<file path="src/rtl/opcodes.sv">
`default_nettype none
// +----------------------------------------------------------------------------+
// | Package   : opcodes                                                        |
// | Purpose   : Shared instruction/register types plus fetch FSM and fault     |
// |             encodings used by fetch_unit and its neighbours.               |
// | Revision  : 1.0  initial release                                           |
// +----------------------------------------------------------------------------+
package opcodes;

  localparam int unsigned XLEN = 32;

  typedef logic [XLEN-1:0] register_t;
  typedef logic [31:0]     instruction_t;

  typedef enum logic [2:0] {
    FETCH = 3'd0,
    WAIT  = 3'd1,
    ISSUE = 3'd2,
    EXEC  = 3'd3,
    HALT  = 3'd4
  } fetch_state_t;

  typedef enum logic [1:0] {
    CAUSE_NONE     = 2'd0,
    CAUSE_MISALIGN = 2'd1,
    CAUSE_TIMEOUT  = 2'd2
  } fault_cause_t;

  function automatic logic is_aligned(input register_t addr);
    return (addr[1:0] == 2'b00);
  endfunction

endpackage
`default_nettype wire

</file>
<file path="src/rtl/fetch_unit_if.sv">
`default_nettype none
// +----------------------------------------------------------------------------+
// | Interface : fetch_unit_if                                                  |
// | Purpose   : PC input, instruction-memory handshake and retire/fault        |
// |             outputs of the fetch sequencer.                                |
// | Revision  : 1.0  initial release                                           |
// +----------------------------------------------------------------------------+
interface fetch_unit_if;
  import opcodes::*;

  register_t    pc;
  logic         bcu_enable;
  logic         imem_req;
  register_t    imem_addr;
  logic         imem_gnt;
  logic         imem_rvalid;
  instruction_t imem_rdata;
  instruction_t instr;
  logic         instr_valid;
  logic         exec_ready;
  logic         fetch_fault;
  fault_cause_t fault_cause;
  register_t    fault_pc;
  logic [31:0]  instr_count;

  modport master (
    input  pc, imem_gnt, imem_rvalid, imem_rdata, exec_ready,
    output bcu_enable, imem_req, imem_addr, instr, instr_valid,
           fetch_fault, fault_cause, fault_pc, instr_count
  );

  modport slave (
    output pc, imem_gnt, imem_rvalid, imem_rdata, exec_ready,
    input  bcu_enable, imem_req, imem_addr, instr, instr_valid,
           fetch_fault, fault_cause, fault_pc, instr_count
  );

endinterface
`default_nettype wire

</file>
<file path="src/rtl/fetch_watchdog.sv">
`default_nettype none
// +----------------------------------------------------------------------------+
// | Module    : fetch_watchdog                                                 |
// | Purpose   : Counts WAIT cycles without read data; flags the limit cycle.   |
// |             Only built when FETCH_TIMEOUT_EN is defined.                   |
// | Revision  : 1.0  initial release                                           |
// +----------------------------------------------------------------------------+
`ifdef FETCH_TIMEOUT_EN
module fetch_watchdog #(
  parameter int unsigned TIMEOUT = 255
) (
  input  logic clk,
  input  logic rst,
  input  logic run,
  input  logic hit,
  output logic expired
);

  localparam int unsigned CW = $clog2(TIMEOUT + 1);

  logic [CW-1:0] count_q;
  logic [CW-1:0] count_d;

  // Outside WAIT the count is held at zero, so every WAIT entry starts fresh.
  always_comb begin
    count_d = '0;
    if (run && !hit) begin
      count_d = count_q + 1'b1;
    end
  end

  always_ff @(posedge clk) begin
    if (!rst) begin
      count_q <= '0;
    end else begin
      count_q <= count_d;
    end
  end

  // Fires on the TIMEOUT-th WAIT cycle; the caller lets rvalid take priority.
  assign expired = run && (count_q == CW'(TIMEOUT - 1));

endmodule
`endif
`default_nettype wire

</file>
<file path="src/rtl/fetch_unit.sv">
`default_nettype none
// +----------------------------------------------------------------------------+
// | Module    : fetch_unit                                                     |
// | Purpose   : Fetch/issue/retire sequencer closing the loop with branch_unit.|
// |             Optional WAIT watchdog enabled by macro FETCH_TIMEOUT_EN.      |
// | Revision  : 1.0  initial release                                           |
// +----------------------------------------------------------------------------+
module fetch_unit
  import opcodes::*;
#(
  parameter int unsigned TIMEOUT = 255
) (
  input  logic         clk,
  input  logic         rst,
  fetch_unit_if.master bus
);

  fetch_state_t state_q, state_d;
  instruction_t instr_q, instr_d;
  logic         instr_valid_q, instr_valid_d;
  logic         fault_q, fault_d;
  fault_cause_t cause_q, cause_d;
  register_t    fault_pc_q, fault_pc_d;
  logic [31:0]  count_q, count_d;
  logic         timeout_hit;

`ifdef FETCH_TIMEOUT_EN
  fetch_watchdog #(
    .TIMEOUT (TIMEOUT)
  ) u_watchdog (
    .clk     (clk),
    .rst     (rst),
    .run     (state_q == WAIT),
    .hit     (bus.imem_rvalid),
    .expired (timeout_hit)
  );
`else
  logic unused_timeout;
  assign unused_timeout = ^TIMEOUT;
  assign timeout_hit    = 1'b0;
`endif

  always_comb begin
    state_d       = state_q;
    instr_d       = instr_q;
    instr_valid_d = instr_valid_q;
    fault_d       = fault_q;
    cause_d       = cause_q;
    fault_pc_d    = fault_pc_q;
    count_d       = count_q;
    case (state_q)
      FETCH: begin
        if (!is_aligned(bus.pc)) begin
          fault_d    = 1'b1;
          cause_d    = CAUSE_MISALIGN;
          fault_pc_d = bus.pc;
          state_d    = HALT;
        end else if (bus.imem_gnt) begin
          state_d = WAIT;
        end
      end
      WAIT: begin
        // Data arriving on the limit cycle still counts as a good fetch.
        if (bus.imem_rvalid) begin
          instr_d       = bus.imem_rdata;
          instr_valid_d = 1'b1;
          state_d       = ISSUE;
        end else if (timeout_hit) begin
          fault_d    = 1'b1;
          cause_d    = CAUSE_TIMEOUT;
          fault_pc_d = bus.pc;
          state_d    = HALT;
        end
      end
      ISSUE: begin
        if (bus.exec_ready) begin
          state_d = EXEC;
        end
      end
      EXEC: begin
        count_d       = count_q + 32'd1;
        instr_valid_d = 1'b0;
        state_d       = FETCH;
      end
      HALT: begin
        state_d = HALT;
      end
      default: begin
        state_d = FETCH;
      end
    endcase
  end

  always_ff @(posedge clk) begin
    if (!rst) begin
      state_q       <= FETCH;
      instr_q       <= '0;
      instr_valid_q <= 1'b0;
      fault_q       <= 1'b0;
      cause_q       <= CAUSE_NONE;
      fault_pc_q    <= '0;
      count_q       <= '0;
    end else begin
      state_q       <= state_d;
      instr_q       <= instr_d;
      instr_valid_q <= instr_valid_d;
      fault_q       <= fault_d;
      cause_q       <= cause_d;
      fault_pc_q    <= fault_pc_d;
      count_q       <= count_d;
    end
  end

  // Request is gated by rst so nothing is issued while reset is held.
  assign bus.imem_req    = rst && (state_q == FETCH) && is_aligned(bus.pc);
  assign bus.imem_addr   = bus.pc;
  assign bus.bcu_enable  = (state_q == EXEC);
  assign bus.instr       = instr_q;
  assign bus.instr_valid = instr_valid_q;
  assign bus.fetch_fault = fault_q;
  assign bus.fault_cause = cause_q;
  assign bus.fault_pc    = fault_pc_q;
  assign bus.instr_count = count_q;

endmodule
`default_nettype wire

</file>
<file path="src/flat_wrapper.sv">
// flat-port wrapper written by rule: the top's interface ports become plain ports
module fetch_unit_flat import opcodes::*;
#(
  parameter int unsigned TIMEOUT = 255
)
  (clk, rst, bus_pc, bus_imem_gnt, bus_imem_rvalid, bus_imem_rdata, bus_exec_ready, bus_bcu_enable, bus_imem_req, bus_imem_addr, bus_instr, bus_instr_valid, bus_fetch_fault, bus_fault_cause, bus_fault_pc, bus_instr_count);
  fetch_unit_if bus_i ();
  input  logic clk;
  input  logic rst;
  input wire logic [$bits(bus_i.pc)-1:0] bus_pc;
  input wire logic [$bits(bus_i.imem_gnt)-1:0] bus_imem_gnt;
  input wire logic [$bits(bus_i.imem_rvalid)-1:0] bus_imem_rvalid;
  input wire logic [$bits(bus_i.imem_rdata)-1:0] bus_imem_rdata;
  input wire logic [$bits(bus_i.exec_ready)-1:0] bus_exec_ready;
  output wire logic [$bits(bus_i.bcu_enable)-1:0] bus_bcu_enable;
  output wire logic [$bits(bus_i.imem_req)-1:0] bus_imem_req;
  output wire logic [$bits(bus_i.imem_addr)-1:0] bus_imem_addr;
  output wire logic [$bits(bus_i.instr)-1:0] bus_instr;
  output wire logic [$bits(bus_i.instr_valid)-1:0] bus_instr_valid;
  output wire logic [$bits(bus_i.fetch_fault)-1:0] bus_fetch_fault;
  output wire logic [$bits(bus_i.fault_cause)-1:0] bus_fault_cause;
  output wire logic [$bits(bus_i.fault_pc)-1:0] bus_fault_pc;
  output wire logic [$bits(bus_i.instr_count)-1:0] bus_instr_count;
  assign bus_i.pc = bus_pc;
  assign bus_i.imem_gnt = bus_imem_gnt;
  assign bus_i.imem_rvalid = bus_imem_rvalid;
  assign bus_i.imem_rdata = bus_imem_rdata;
  assign bus_i.exec_ready = bus_exec_ready;
  assign bus_bcu_enable = bus_i.bcu_enable;
  assign bus_imem_req = bus_i.imem_req;
  assign bus_imem_addr = bus_i.imem_addr;
  assign bus_instr = bus_i.instr;
  assign bus_instr_valid = bus_i.instr_valid;
  assign bus_fetch_fault = bus_i.fetch_fault;
  assign bus_fault_cause = bus_i.fault_cause;
  assign bus_fault_pc = bus_i.fault_pc;
  assign bus_instr_count = bus_i.instr_count;
  fetch_unit #(.TIMEOUT(TIMEOUT)) u_core (.clk(clk), .rst(rst), .bus(bus_i));
endmodule
</file>
<file path="config.mk">
export PLATFORM = asap7
export DESIGN_NAME = fetch_unit_flat
export DESIGN_NICKNAME = d
export VERILOG_FILES = /design/src/rtl/opcodes.sv /design/src/rtl/fetch_unit_if.sv /design/src/rtl/fetch_watchdog.sv /design/src/rtl/fetch_unit.sv /design/src/flat_wrapper.sv
export SDC_FILE = /design/constraint.sdc
export NUM_CORES = 1
export LEC_CHECK = 0
export BUFFER_PORTS_ARGS = -buffer_cell BUFx3_ASAP7_75t_R
export CAP_MARGIN = 5
export CORE_UTILIZATION = 50
export CORNER = TC
export CTS_BUF_LIST = BUFx4_ASAP7_75t_R
export DETAILED_ROUTE_END_ITERATION = 8
export GPL_ROUTABILITY_DRIVEN = 1
export GPL_TIMING_DRIVEN = 0
export MAX_ROUTING_LAYER = M5
export PLACE_DENSITY = 0.8
export SLEW_MARGIN = 40
export SYNTH_ARGS = -nofsm -noshare
export SYNTH_HDL_FRONTEND = slang
export SYNTH_SLANG_ARGS = --single-unit
</file>
<file path="constraint.sdc">
# times in ps, capacitances in fF
create_clock -name clk -period 430 [get_ports clk]
set_input_delay 86 -clock clk [delete_from_list [all_inputs] [get_ports clk]]
set_output_delay 86 -clock clk [all_outputs]
set_load 3 [all_outputs]
</file>
==> results of run 1 <==
==> power by group through the flow <==
| stage | registers [mW] | clock network, mW | logic (mW) |
|---|---|---|---|
| 6_report | 0.318 | 0.137 | 0.157 |
| 4_1_cts | 0.318 | 0.138 | 0.158 |
| 3_3_place_gp | 0.330 | 0 | 0.156 |
| 3_5_place_dp | 0.330 | 0 | 0.157 |
| 2_1_floorplan | 0.329 | 0 | 0.0985 |
| 5_1_grt | 0.319 | 0.147 | 0.164 |
==> layout make-up <==
class	count	share of cell area, %
sequential	101	33.3
multi-input combinational	275	31.8
timing repair buffer	200	19.8
buffer	65	5.44
inverter	106	5.24
tap	84	2.77
clock buffer	12	1.38
clock inverter	3	0.198
tie	1	0.0495
==> critical path: cells and delay by family (launching register included) <==
family	cells	cell delay [ps]
buf+inv	3	85
simple gates	2	56
flops	1	57
==> through the flow <==
| stage | setup WS (ps) | std cells | area (µm²) | hold WS, ps | utilization, % |
|---|---|---|---|---|---|
| 2_1_floorplan | 116 | 548 | 67.1 | 52.2 | - |
| 3_3_place_gp | 105 | 832 | 87.0 | 53.9 | 66.4 |
| 3_5_place_dp | 102 | 832 | 87.0 | 54.5 | 66.4 |
| 4_1_cts | 80.2 | 847 | 88.4 | 43.5 | 67.5 |
| 5_1_grt | 67.8 | 847 | 88.4 | 40.1 | 67.5 |
| 6_report | 80.8 | 847 | 88.4 | 45.7 | 67.5 |
==> routing by layer <==
metal	vias up	GRT usage, %	wire length, µm
M7	-	-	0
M6	0	-	0
M5	0	5.49	115
M4	107	2.79	163
M3	375	19.4	678
M2	2762	23.2	595
M1	2161	-	-
==> flip-flops by register name, summed over array words and instances, names as in the netlist <==
name and count:
u_core.bus.fault_pc 32, u_core.bus.instr 32, u_core.bus.instr_count 32, u_core.state_q 3, u_core.bus.fetch_fault 1, u_core.bus.instr_valid 1
==> logic make-up after synthesis <==
family	count (synthesis)	synth area share (%)
AO/OA/AOI/OAI	84	14.4
buffers and inverters	171	14.1
XOR/XNOR	15	3.61
flip-flops	101	43.9
AND/OR/NAND/NOR	176	23.9
other	1	0.0652
==> worst paths after layout <==
check,cells past startpoint,endpoint,slack [ps]
setup / recovery,5,bus_imem_req,81
hold / removal,3,u_core.bus.fault_pc[1],46
setup reg to reg,6,u_core.bus.instr_count[25],102
hold reg to reg,1,u_core.bus.fetch_fault,55
==> cell usage in the layout (no fill, tap or decap) <==
cell      instances
AND2x2           14
AND3x1           19
AND3x2            2
AND4x1            3
AO21x1            3
AOI21x1           5
BUFx2            64
BUFx3           200
BUFx4            12
BUFx6f            1
DFFHQNx1        101
INVx1           106
INVx2             3
NAND2x1          73
NOR2x1            3
OA211x2          62
OA21x2            2
OAI21x1          12
OR2x2             4
OR2x4             1
OR3x1            29
OR4x1            19
OR5x1             8
OR5x2             1
TIELOx1           1
XNOR2x1           1
XNOR2x2          13
XOR2x2            1
==> impl_metrics.csv, run 1 <==
group,metric,value,unit
run_status,status,"completed",
timing,hold_viol_final,0,
synthesis,synth_nets,617,
worst_hold_path,hp-start,"bus_pc[1]",
synthesis,ys_async_sr_fraction,0,%
synthesis,ys_top_cells_by_count,"INVx1, DFFHQNx1, NAND2x1",
route,drtIter0Drc,114,
pwr,p_switching,175,µW
clock_network,cts_buffer_depth,2,
setup_path,worstPathCellList,"BUFx2 > AND3x1 > BUFx2 > AND3x1 > BUFx3",
setup_path,cp_max_fo,10,
route,wl_per_cell,1.83,µm
synthesis,synth_ff_type,"DFFHQNx1",
global_route,grt_use_total,13.5,%
floorplan,start_util,51.2,%
synthesis,synthTopCellsByArea,"DFFHQNx1, OA211x2, NAND2x1, BUFx2, INVx1",
floorplan,fp-row-count,42,
placed_design,io_buffers,200,
setup_path,end_kind,"output pin",
synthesis,syn_area,67.1,µm²
synthesis,synth_warnings,1,
pwr,switching_share,28.6,%
synthesis,synth_seq_area_share,43.9,%
route,wl,1550,µm
clock_network,cts.reportedPaths.clkPinSlew,27,ps
setup_path,cp_slowest_cell,"DFFHQNx1",
synthesis,netlist_instances,548,
pwr,p_int,437,µW
route,drtAntennaViolNets,0,
finish,seqCellArea,29.5,µm²
flow_run,drv_cap,0,
setup_path,reg2reg_from,"u_core.bus.instr_count[6]",
global_route,grt_pass1_wl,2450,µm
synthesis,yosysMostFrequentCell,"INVx1",
floorplan,die_area,185,µm²
pwr,p_leak,89.9,nW
timing,max_slew_margin,78.1,%
finish,drive_gt1_share,49.8,%
pwr,power_frac_comb,25.6,%
timing,grt_setup_unrepaired,"no",
synthesis,synth_top_area_share,43.9,%
global_route,gr-total-overflow,0,
timing,maxSlewViolCount,0,
timing,max_freq,2.86,GHz
floorplan,io_pins,203,
clock_network,post-cts-setup-buffers,0,
finish,nets,828,
placed_design,dpl.hpwl,1240,µm
pwr,power_per_cell_area,6920,nW/µm²
worst_hold_path,hold_class,"in2reg",
synthesis,ys_types,25,
route,vias_per_cell,6.38,
synthesis,ys_ff_latch,101,
finish,diodes,0,
setup_path,critPathKind,"reg2out",
pwr,seqPwrFrac,52.0,%
global_route,grt_max_degree,15,
floorplan,core,131,µm²
clock_network,numCtsBuffers,9,
route,drc,0,
global_route,grt_pass1_vias,5222,
clock_network,htree_levels,3,
setup_path,required,344,ps
pwr,p_total,612,µW
clock_network,cts_sinks,101,
route,drt_first_pass_iters,4,
clock_network,cts_tree,"built",
pwr,clkPwrFrac,22.4,%
synthesis,yosysTopAreaCell,"DFFHQNx1",
setup_path,critical_path.max_stage_delay,57,ps
timing,skew,4.48,ps
timing,fin_crit,349,ps
pwr,ir_drop,0.00254,V
clock_network,clkLatencyLatePin,65,ps
setup_path,crit_arrival,263,ps
timing,period_share,81.2,%
route,vias,5405,
finish,n_fill_cell,748,
floorplan,fp.dieH,13.6,µm
clock_network,holdBufCountCts,0,
clock_network,cts-root-buf,"BUFx4",
timing,setup_violations,0,
setup_path,cp-startpoint,"u_core.state_q[0]",
floorplan,die_w,13.6,µm
synthesis,syn_area_per_cell,0.122,µm²
setup_path,cp-start-kind,"flop",
finish,syn_to_final_growth,31.8,%
finish,multi_input_area,28.2,µm²
clock_network,cts_resized,0,
placed_design,globalplace.congestion,0.616,
timing,worst_pin_slew,70.2,ps
timing,final.setup.tns,0,ps
Power figures use the tool's default switching activity.
==> run 2, diff against run 1 <==
Clock period 430 ps to 335 ps, I/O delays scaled along.
==> run 2 against run 1 <==
Wire length grew 0.26%. Critical path depth grew 1. Design area is essentially flat. Clock skew is essentially flat. First-iteration DRC count shrank 8.8%. Largest cell class unchanged. Clock power grew 28%. Die area is the same. Clock-buffer cell count is the same. Register-to-register slack lost 95 ps. Critical endpoint is now u_core.bus.instr_count[25]. Sequential share of layout area is essentially flat. Worst hold slack lost 19 ps.
==> impl_metrics.csv, run 2 (synthesized netlist as in run 1, its figures left out) <==
group,metric,value,unit
placed_design,io_buffers,200,
setup_path,end_kind,"flop",
finish,most-common-layout-cells,"BUFx3, INVx1, DFFHQNx1",
setup_path,critical_path.max_stage_delay,75,ps
clock_network,post-cts-setup-buffers,0,
finish,final_util,67.6,%
setup_path,worst-path-stages,6,
clock_network,htree_levels,3,
floorplan,die_w,13.6,µm
finish,diodes,0,
setup_path,critPathKind,"reg2reg",
route,m4WireLength,162,µm
route,drt_first_pass_iters,3,
timing,setup_violations,0,
clock_network,cts-root-buf,"BUFx4",
setup_path,crit_arrival,382,ps
clock_network,numCtsBuffers,9,
clock_network,cts.reportedPaths.clkPinSlew,28,ps
timing,worst_pin_slew,69.6,ps
finish,seqCellArea,29.5,µm²
clock_network,clkLatencyLatePin,65,ps
setup_path,cp-start-kind,"flop",
setup_path,cp_max_fo,10,
floorplan,io_pins,203,
global_route,grt_max_degree,15,
floorplan,fp.dieH,13.6,µm
setup_path,reg2reg_to,"u_core.bus.instr_count[25]",
worst_hold_path,whs_path_depth,3,
placed_design,dpl.hpwl,1240,µm
timing,final.setup.tns,0,ps
route,wl_per_cell,1.84,µm
setup_path,required,388,ps
timing,max_freq,3.04,GHz
clock_network,holdBufCountCts,0,
worst_hold_path,hold_class,"in2reg",
setup_path,reg2reg_from,"u_core.bus.instr_count[6]",
setup_path,worstPathCellList,"OR4x1 > OR5x1 > BUFx6f > OR5x2 > OAI21x1 > AND3x2",
pwr,ir_drop,0.00326,V
pwr,p_leak,90.2,nW
route,dr_wl_m3,680,µm
floorplan,start_util,51.2,%
setup_path,cp_slowest_cell,"DFFHQNx1",
timing,hold_viol_final,0,
global_route,grt_pass1_wl,2450,µm
route,drtAntennaViolNets,0,
floorplan,fp-row-count,42,
clock_network,cts_tree,"built",
finish,nets,828,
run_status,status,"completed",
pwr,power_per_cell_area,8880,nW/µm²
setup_path,rr_worst_depth,6,
finish,syn_to_final_growth,31.9,%
route,drtIter0Drc,104,
timing,max_slew_margin,78.2,%
clock_network,cts_sinks,101,
global_route,grt_use_total,13.5,%
setup_path,crit_family,"simple AND/OR/NAND/NOR gates",
worst_hold_path,whs_endpoint,"u_core.bus.fault_pc[1]",
floorplan,core,131,µm²
timing,fin_crit,328,ps
route,wl_m2,598,µm
route,wl,1560,µm
timing,period_share,98.1,%
route,vias_per_cell,6.40,
timing,whs,26.8,ps
clock_network,cts_buffer_depth,2,
setup_path,cp.buffers_inverters,1,
timing,grt_setup_unrepaired,"no",
global_route,grt_pass1_vias,5222,
route,drc,0,
flow_run,drv_cap,0,
finish,n_fill_cell,748,
clock_network,cts_resized,0,
finish,final_common_cell,"BUFx3",
floorplan,die_area,185,µm²
global_route,gr-total-overflow,0,
placed_design,globalplace.congestion,0.616,
timing,maxSlewViolCount,0,
worst_hold_path,hp-start,"bus_pc[1]",
finish,multi_input_area,28.2,µm²
timing,skew,4.52,ps
route,vias,5422,
setup_path,r2r_setup_slack,7,ps
finish,drive_gt1_share,49.9,%
-- run 2: changes by cell type in the layout (fill, tap and decap cells not counted) --
cell / before / now
INVx2: 3 / 4
BUFx2: 64 / 63
BUFx6f: 1 / 2
INVx1: 106 / 105
-- run 2: cell type report --
cell class	instances	area share (%)
Clock inverter	3	0.198
Multi-Input combinational cell	275	31.8
Buffer	65	5.52
Tap cell	84	2.77
Clock buffer	12	1.38
Sequential cell	101	33.3
Timing Repair Buffer	200	19.8
Inverter	106	5.25
Tie cell	1	0.0494
-- run 2: how the worst max path moves through the flow --
stage / start / end / slack (ps)
after floorplan: u_core.bus.instr_count[6] / u_core.bus.instr_count[25] / 21
after global placement: u_core.bus.instr_count[6] / u_core.bus.instr_count[25] / 10
after detailed placement: u_core.bus.instr_count[6] / u_core.bus.instr_count[25] / 7
after CTS: u_core.state_q[0] / bus_imem_req / 4
after global routing: u_core.bus.instr_count[6] / u_core.bus.instr_count[25] / 0.3
final: u_core.bus.instr_count[6] / u_core.bus.instr_count[25] / 7
-- run 2: stage by stage --
step | power, mW | area [µm²] | worst slack, ps | instances
after global routing | 0.810 | 88.5 | 0.285 | 847
after floorplan | 0.549 | 67.1 | 21.0 | 548
after global placement | 0.623 | 87.0 | 10.1 | 832
after CTS | 0.789 | 88.4 | 4.24 | 847
final | 0.786 | 88.5 | 6.51 | 847
after detailed placement | 0.626 | 87.0 | 7.46 | 832
-- run 2: worst min-delay path: stages --
cell	delay [ps]
BUFx3	16
NAND2x1	13
AOI21x1	11
-- run 2: per-layer routing --
layer | up-vias | global-route usage, % | part of all wire (%)
M2 | 2779 | 23.2 | 38
M6 | 0 | - | 0
M7 | - | - | 0
M4 | 107 | 2.79 | 10
M5 | 0 | 5.49 | 7.5
M3 | 375 | 19.4 | 44
M1 | 2161 | - | -
-- run 2: report_power, final --
group          leakage (nW)  switching (mW)  total [mW]  internal (mW)
sequential             22.4          0.0161       0.409          0.392
clock                  1.59           0.109       0.176         0.0667
combinational          66.2          0.0994       0.202          0.102
total                  90.2           0.225       0.786          0.562
==> run 3, diff against run 2 <==
Settings changed: ABC_AREA set to 1, CORE_UTILIZATION 50 to 40, PLACE_DENSITY 0.8 to 0.65.
==> run 3 against run 2 <==
Worst hold slack worse by 1.5 ps. Highest routed layer unchanged. Combinational power down 13%. Critical path type is now reg2out. Utilization down 15 points.
==> impl_metrics.csv, run 3 <==
group,metric,value,unit
synthesis,syn_area,76.6,µm²
setup_path,cp_slowest_cell,"DFFHQNx1",
clock_network,post-cts-setup-buffers,0,
synthesis,yosys.area_share.simple,31.0,%
global_route,grt_pass1_vias,6022,
synthesis,syn_area_per_cell,0.121,µm²
timing,fin_crit,322,ps
placed_design,globalplace.congestion,0.631,
route,m4WireLength,175,µm
setup_path,worstPathCellList,"INVx2 > NOR2x2 > AND3x1 > BUFx3",
setup_path,reg2reg_from,"u_core.bus.instr_count[0]",
flow_run,drv_cap,0,
setup_path,critical_path.max_stage_delay,83,ps
synthesis,netlist_instances,631,
route,vias_per_cell,6.21,
synthesis,ys_ff_latch,101,
finish,n_fill_cell,975,
route,drt_first_pass_iters,4,
synthesis,synth_compound_area_share,16.7,%
synthesis,yosysMostFrequentCell,"INVx1",
worst_hold_path,hold_class,"in2reg",
setup_path,cp-start-kind,"flop",
placed_design,pre_cts_ws,64.2,ps
setup_path,crit_family,"flip-flops",
setup_path,crit_arrival,255,ps
clock_network,cts_tree,"built",
timing,final.setup.tns,0,ps
floorplan,die_area,251,µm²
global_route,grt_pass1_wl,2860,µm
pwr,p_leak,94.2,nW
synthesis,synth_seq_area_share,38.5,%
synthesis,ys_async_sr_fraction,0,%
synthesis,synth_comb_area_leader,"simple AND/OR/NAND/NOR gates",
timing,setup_violations,0,
clock_network,cts_sinks,101,
finish,final_common_cell,"BUFx3",
placed_design,dpl.hpwl,1500,µm
synthesis,synth_nets,700,
clock_network,cts.reportedPaths.clkPinSlew,31,ps
floorplan,die_w,15.8,µm
route,dr_wl_m3,833,µm
timing,maxSlewViolCount,0,
finish,multi_input_area,36.6,µm²
timing,max_freq,3.10,GHz
pwr,power_per_cell_area,7630,nW/µm²
route,drc,0,
timing,grt_setup_unrepaired,"no",
timing,skew,4.38,ps
clock_network,numCtsBuffers,9,
route,drtIter0Drc,111,
setup_path,end_kind,"output pin",
timing,layout_setup_ws,12.5,ps
floorplan,fp.dieH,15.8,µm
setup_path,critPathKind,"reg2out",
route,vias,5873,
route,wl_per_cell,1.94,µm
floorplan,start_util,41.2,%
global_route,grt_max_degree,17,
finish,syn_to_final_growth,28.7,%
floorplan,core,186,µm²
timing,hold_viol_final,0,
synthesis,synth_xor_area_share,0,%
clock_network,clkLatencyLatePin,66,ps
floorplan,fp-row-count,50,
clock_network,cts-root-buf,"BUFx4",
placed_design,io_buffers,200,
finish,most-common-layout-cells,"BUFx3, INVx1, DFFHQNx1",
synthesis,synthTopCellsByArea,"DFFHQNx1, OA211x2, NAND2x1, NOR2x1, INVx1",
worst_hold_path,hp-start,"bus_imem_rdata[25]",
finish,drive_gt1_share,46.6,%
synthesis,synth_top_area_share,38.5,%
global_route,grt_use_total,11.7,%
synthesis,yosysTopAreaCell,"DFFHQNx1",
route,drtAntennaViolNets,0,
synthesis,synth_warnings,1,
setup_path,cp_max_fo,8,
setup_path,cp.buffers_inverters,2,
global_route,gr-total-overflow,0,
pwr,ir_drop,0.00308,V
finish,diodes,0,
timing,max_slew_margin,70.3,%
synthesis,synth_ff_type,"DFFHQNx1",
synthesis,synth_fa_ha_area_share,0,%
finish,seqCellArea,29.5,µm²
timing,period_share,96.3,%
run_status,status,"completed",
route,wl_m2,678,µm
finish,nets,911,
clock_network,cts_buffer_depth,2,
setup_path,required,268,ps
clock_network,htree_levels,3,
synthesis,ys_types,25,
route,wl,1840,µm
floorplan,io_pins,203,
synthesis,ys_top_cells_by_count,"INVx1, DFFHQNx1, NAND2x1",
setup_path,cp-startpoint,"u_core.state_q[2]",
timing,worst_pin_slew,95.1,ps
[run 3: cell types whose count changed after synthesis, sizes merged, moves of 5 or more]
cell and delta:
XNOR2 -14, OR3 -29, AOI21 +7, NOR2 +69, NOR3 +7, INV +12
NAND3 +16, OR5 -9, OAI21 +8, NAND2 +7, AND3 -12, OR4 +14
OA21 +5
[run 3: cell type report]
cell class / instances / share of cell area (%)
multi-input cells: 345 / 37.1
flip-flops and latches: 101 / 29.9
repair buffers: 200 / 17.7
plain buffers: 66 / 5.43
inverters: 118 / 5.31
well taps: 100 / 2.96
clock buffers: 10 / 1.04
clock inverters: 5 / 0.459
tie cells: 1 / 0.0444
[run 3: path summary, 6_finish.rpt]
check	endpoint	slack (ps)	depth (start not counted)
worst max-delay path	bus_imem_req	13	4
worst max register to register	u_core.bus.instr_count[15]	72	7
worst min register to register	u_core.bus.instr_count[16]	65	1
worst min-delay path	u_core.bus.instr[25]	25	2
[run 3: what timing repair did]
item,in CTS,in global routing
hold buffers,0,0
setup endpoints to repair,1,2
resized for setup,1,3
pin swaps,0,0
[run 3: cells by family (layout without fill, tap and decap cells)]
kind of cell,count (synthesis),after routing
buffers and inverters,184,399
AOI/OAI and AO/OA,112,112
DFF,101,101
other,1,1
and+or+nand+nor,233,233
[run 3: power breakdown]
group,leakage (nW),switching (mW),internal [mW]
Clock,1.73,0.123,0.0618
Sequential,22.5,0.00875,0.383
Combinational,69.9,0.0854,0.0904
[run 3: worst reg2reg max path: stages (launching register included)]
cell and delay, ps:
DFFHQNx1 75, NOR2x2 31, NAND2x1 25, NOR2x2 25
NAND2x1 30, NOR2x1 26, AO21x1 30, NOR2x1 10
[run 3: per-layer routing]
metal	global-route usage, %	part of all wire, %	up-vias
M1	-	-	2409
M2	18.3	37	2995
M3	17.0	45	343
M4	4.31	9.5	126
M5	4.68	8.1	0
M6	-	0	0
M7	-	0	-
[run 3: through the flow]
step	utilization [%]	hold slack (ps)	cell area, µm²	std cells	power, mW
final	53.0	25.3	98.6	946	0.752
after detailed placement	52.2	65.2	97.0	931	0.583
after global routing	53.0	19.5	98.6	946	0.775
after floorplan	-	62.7	76.6	631	0.514
after global placement	52.2	64.3	97.0	931	0.582
after CTS	53.0	23.6	98.5	946	0.757
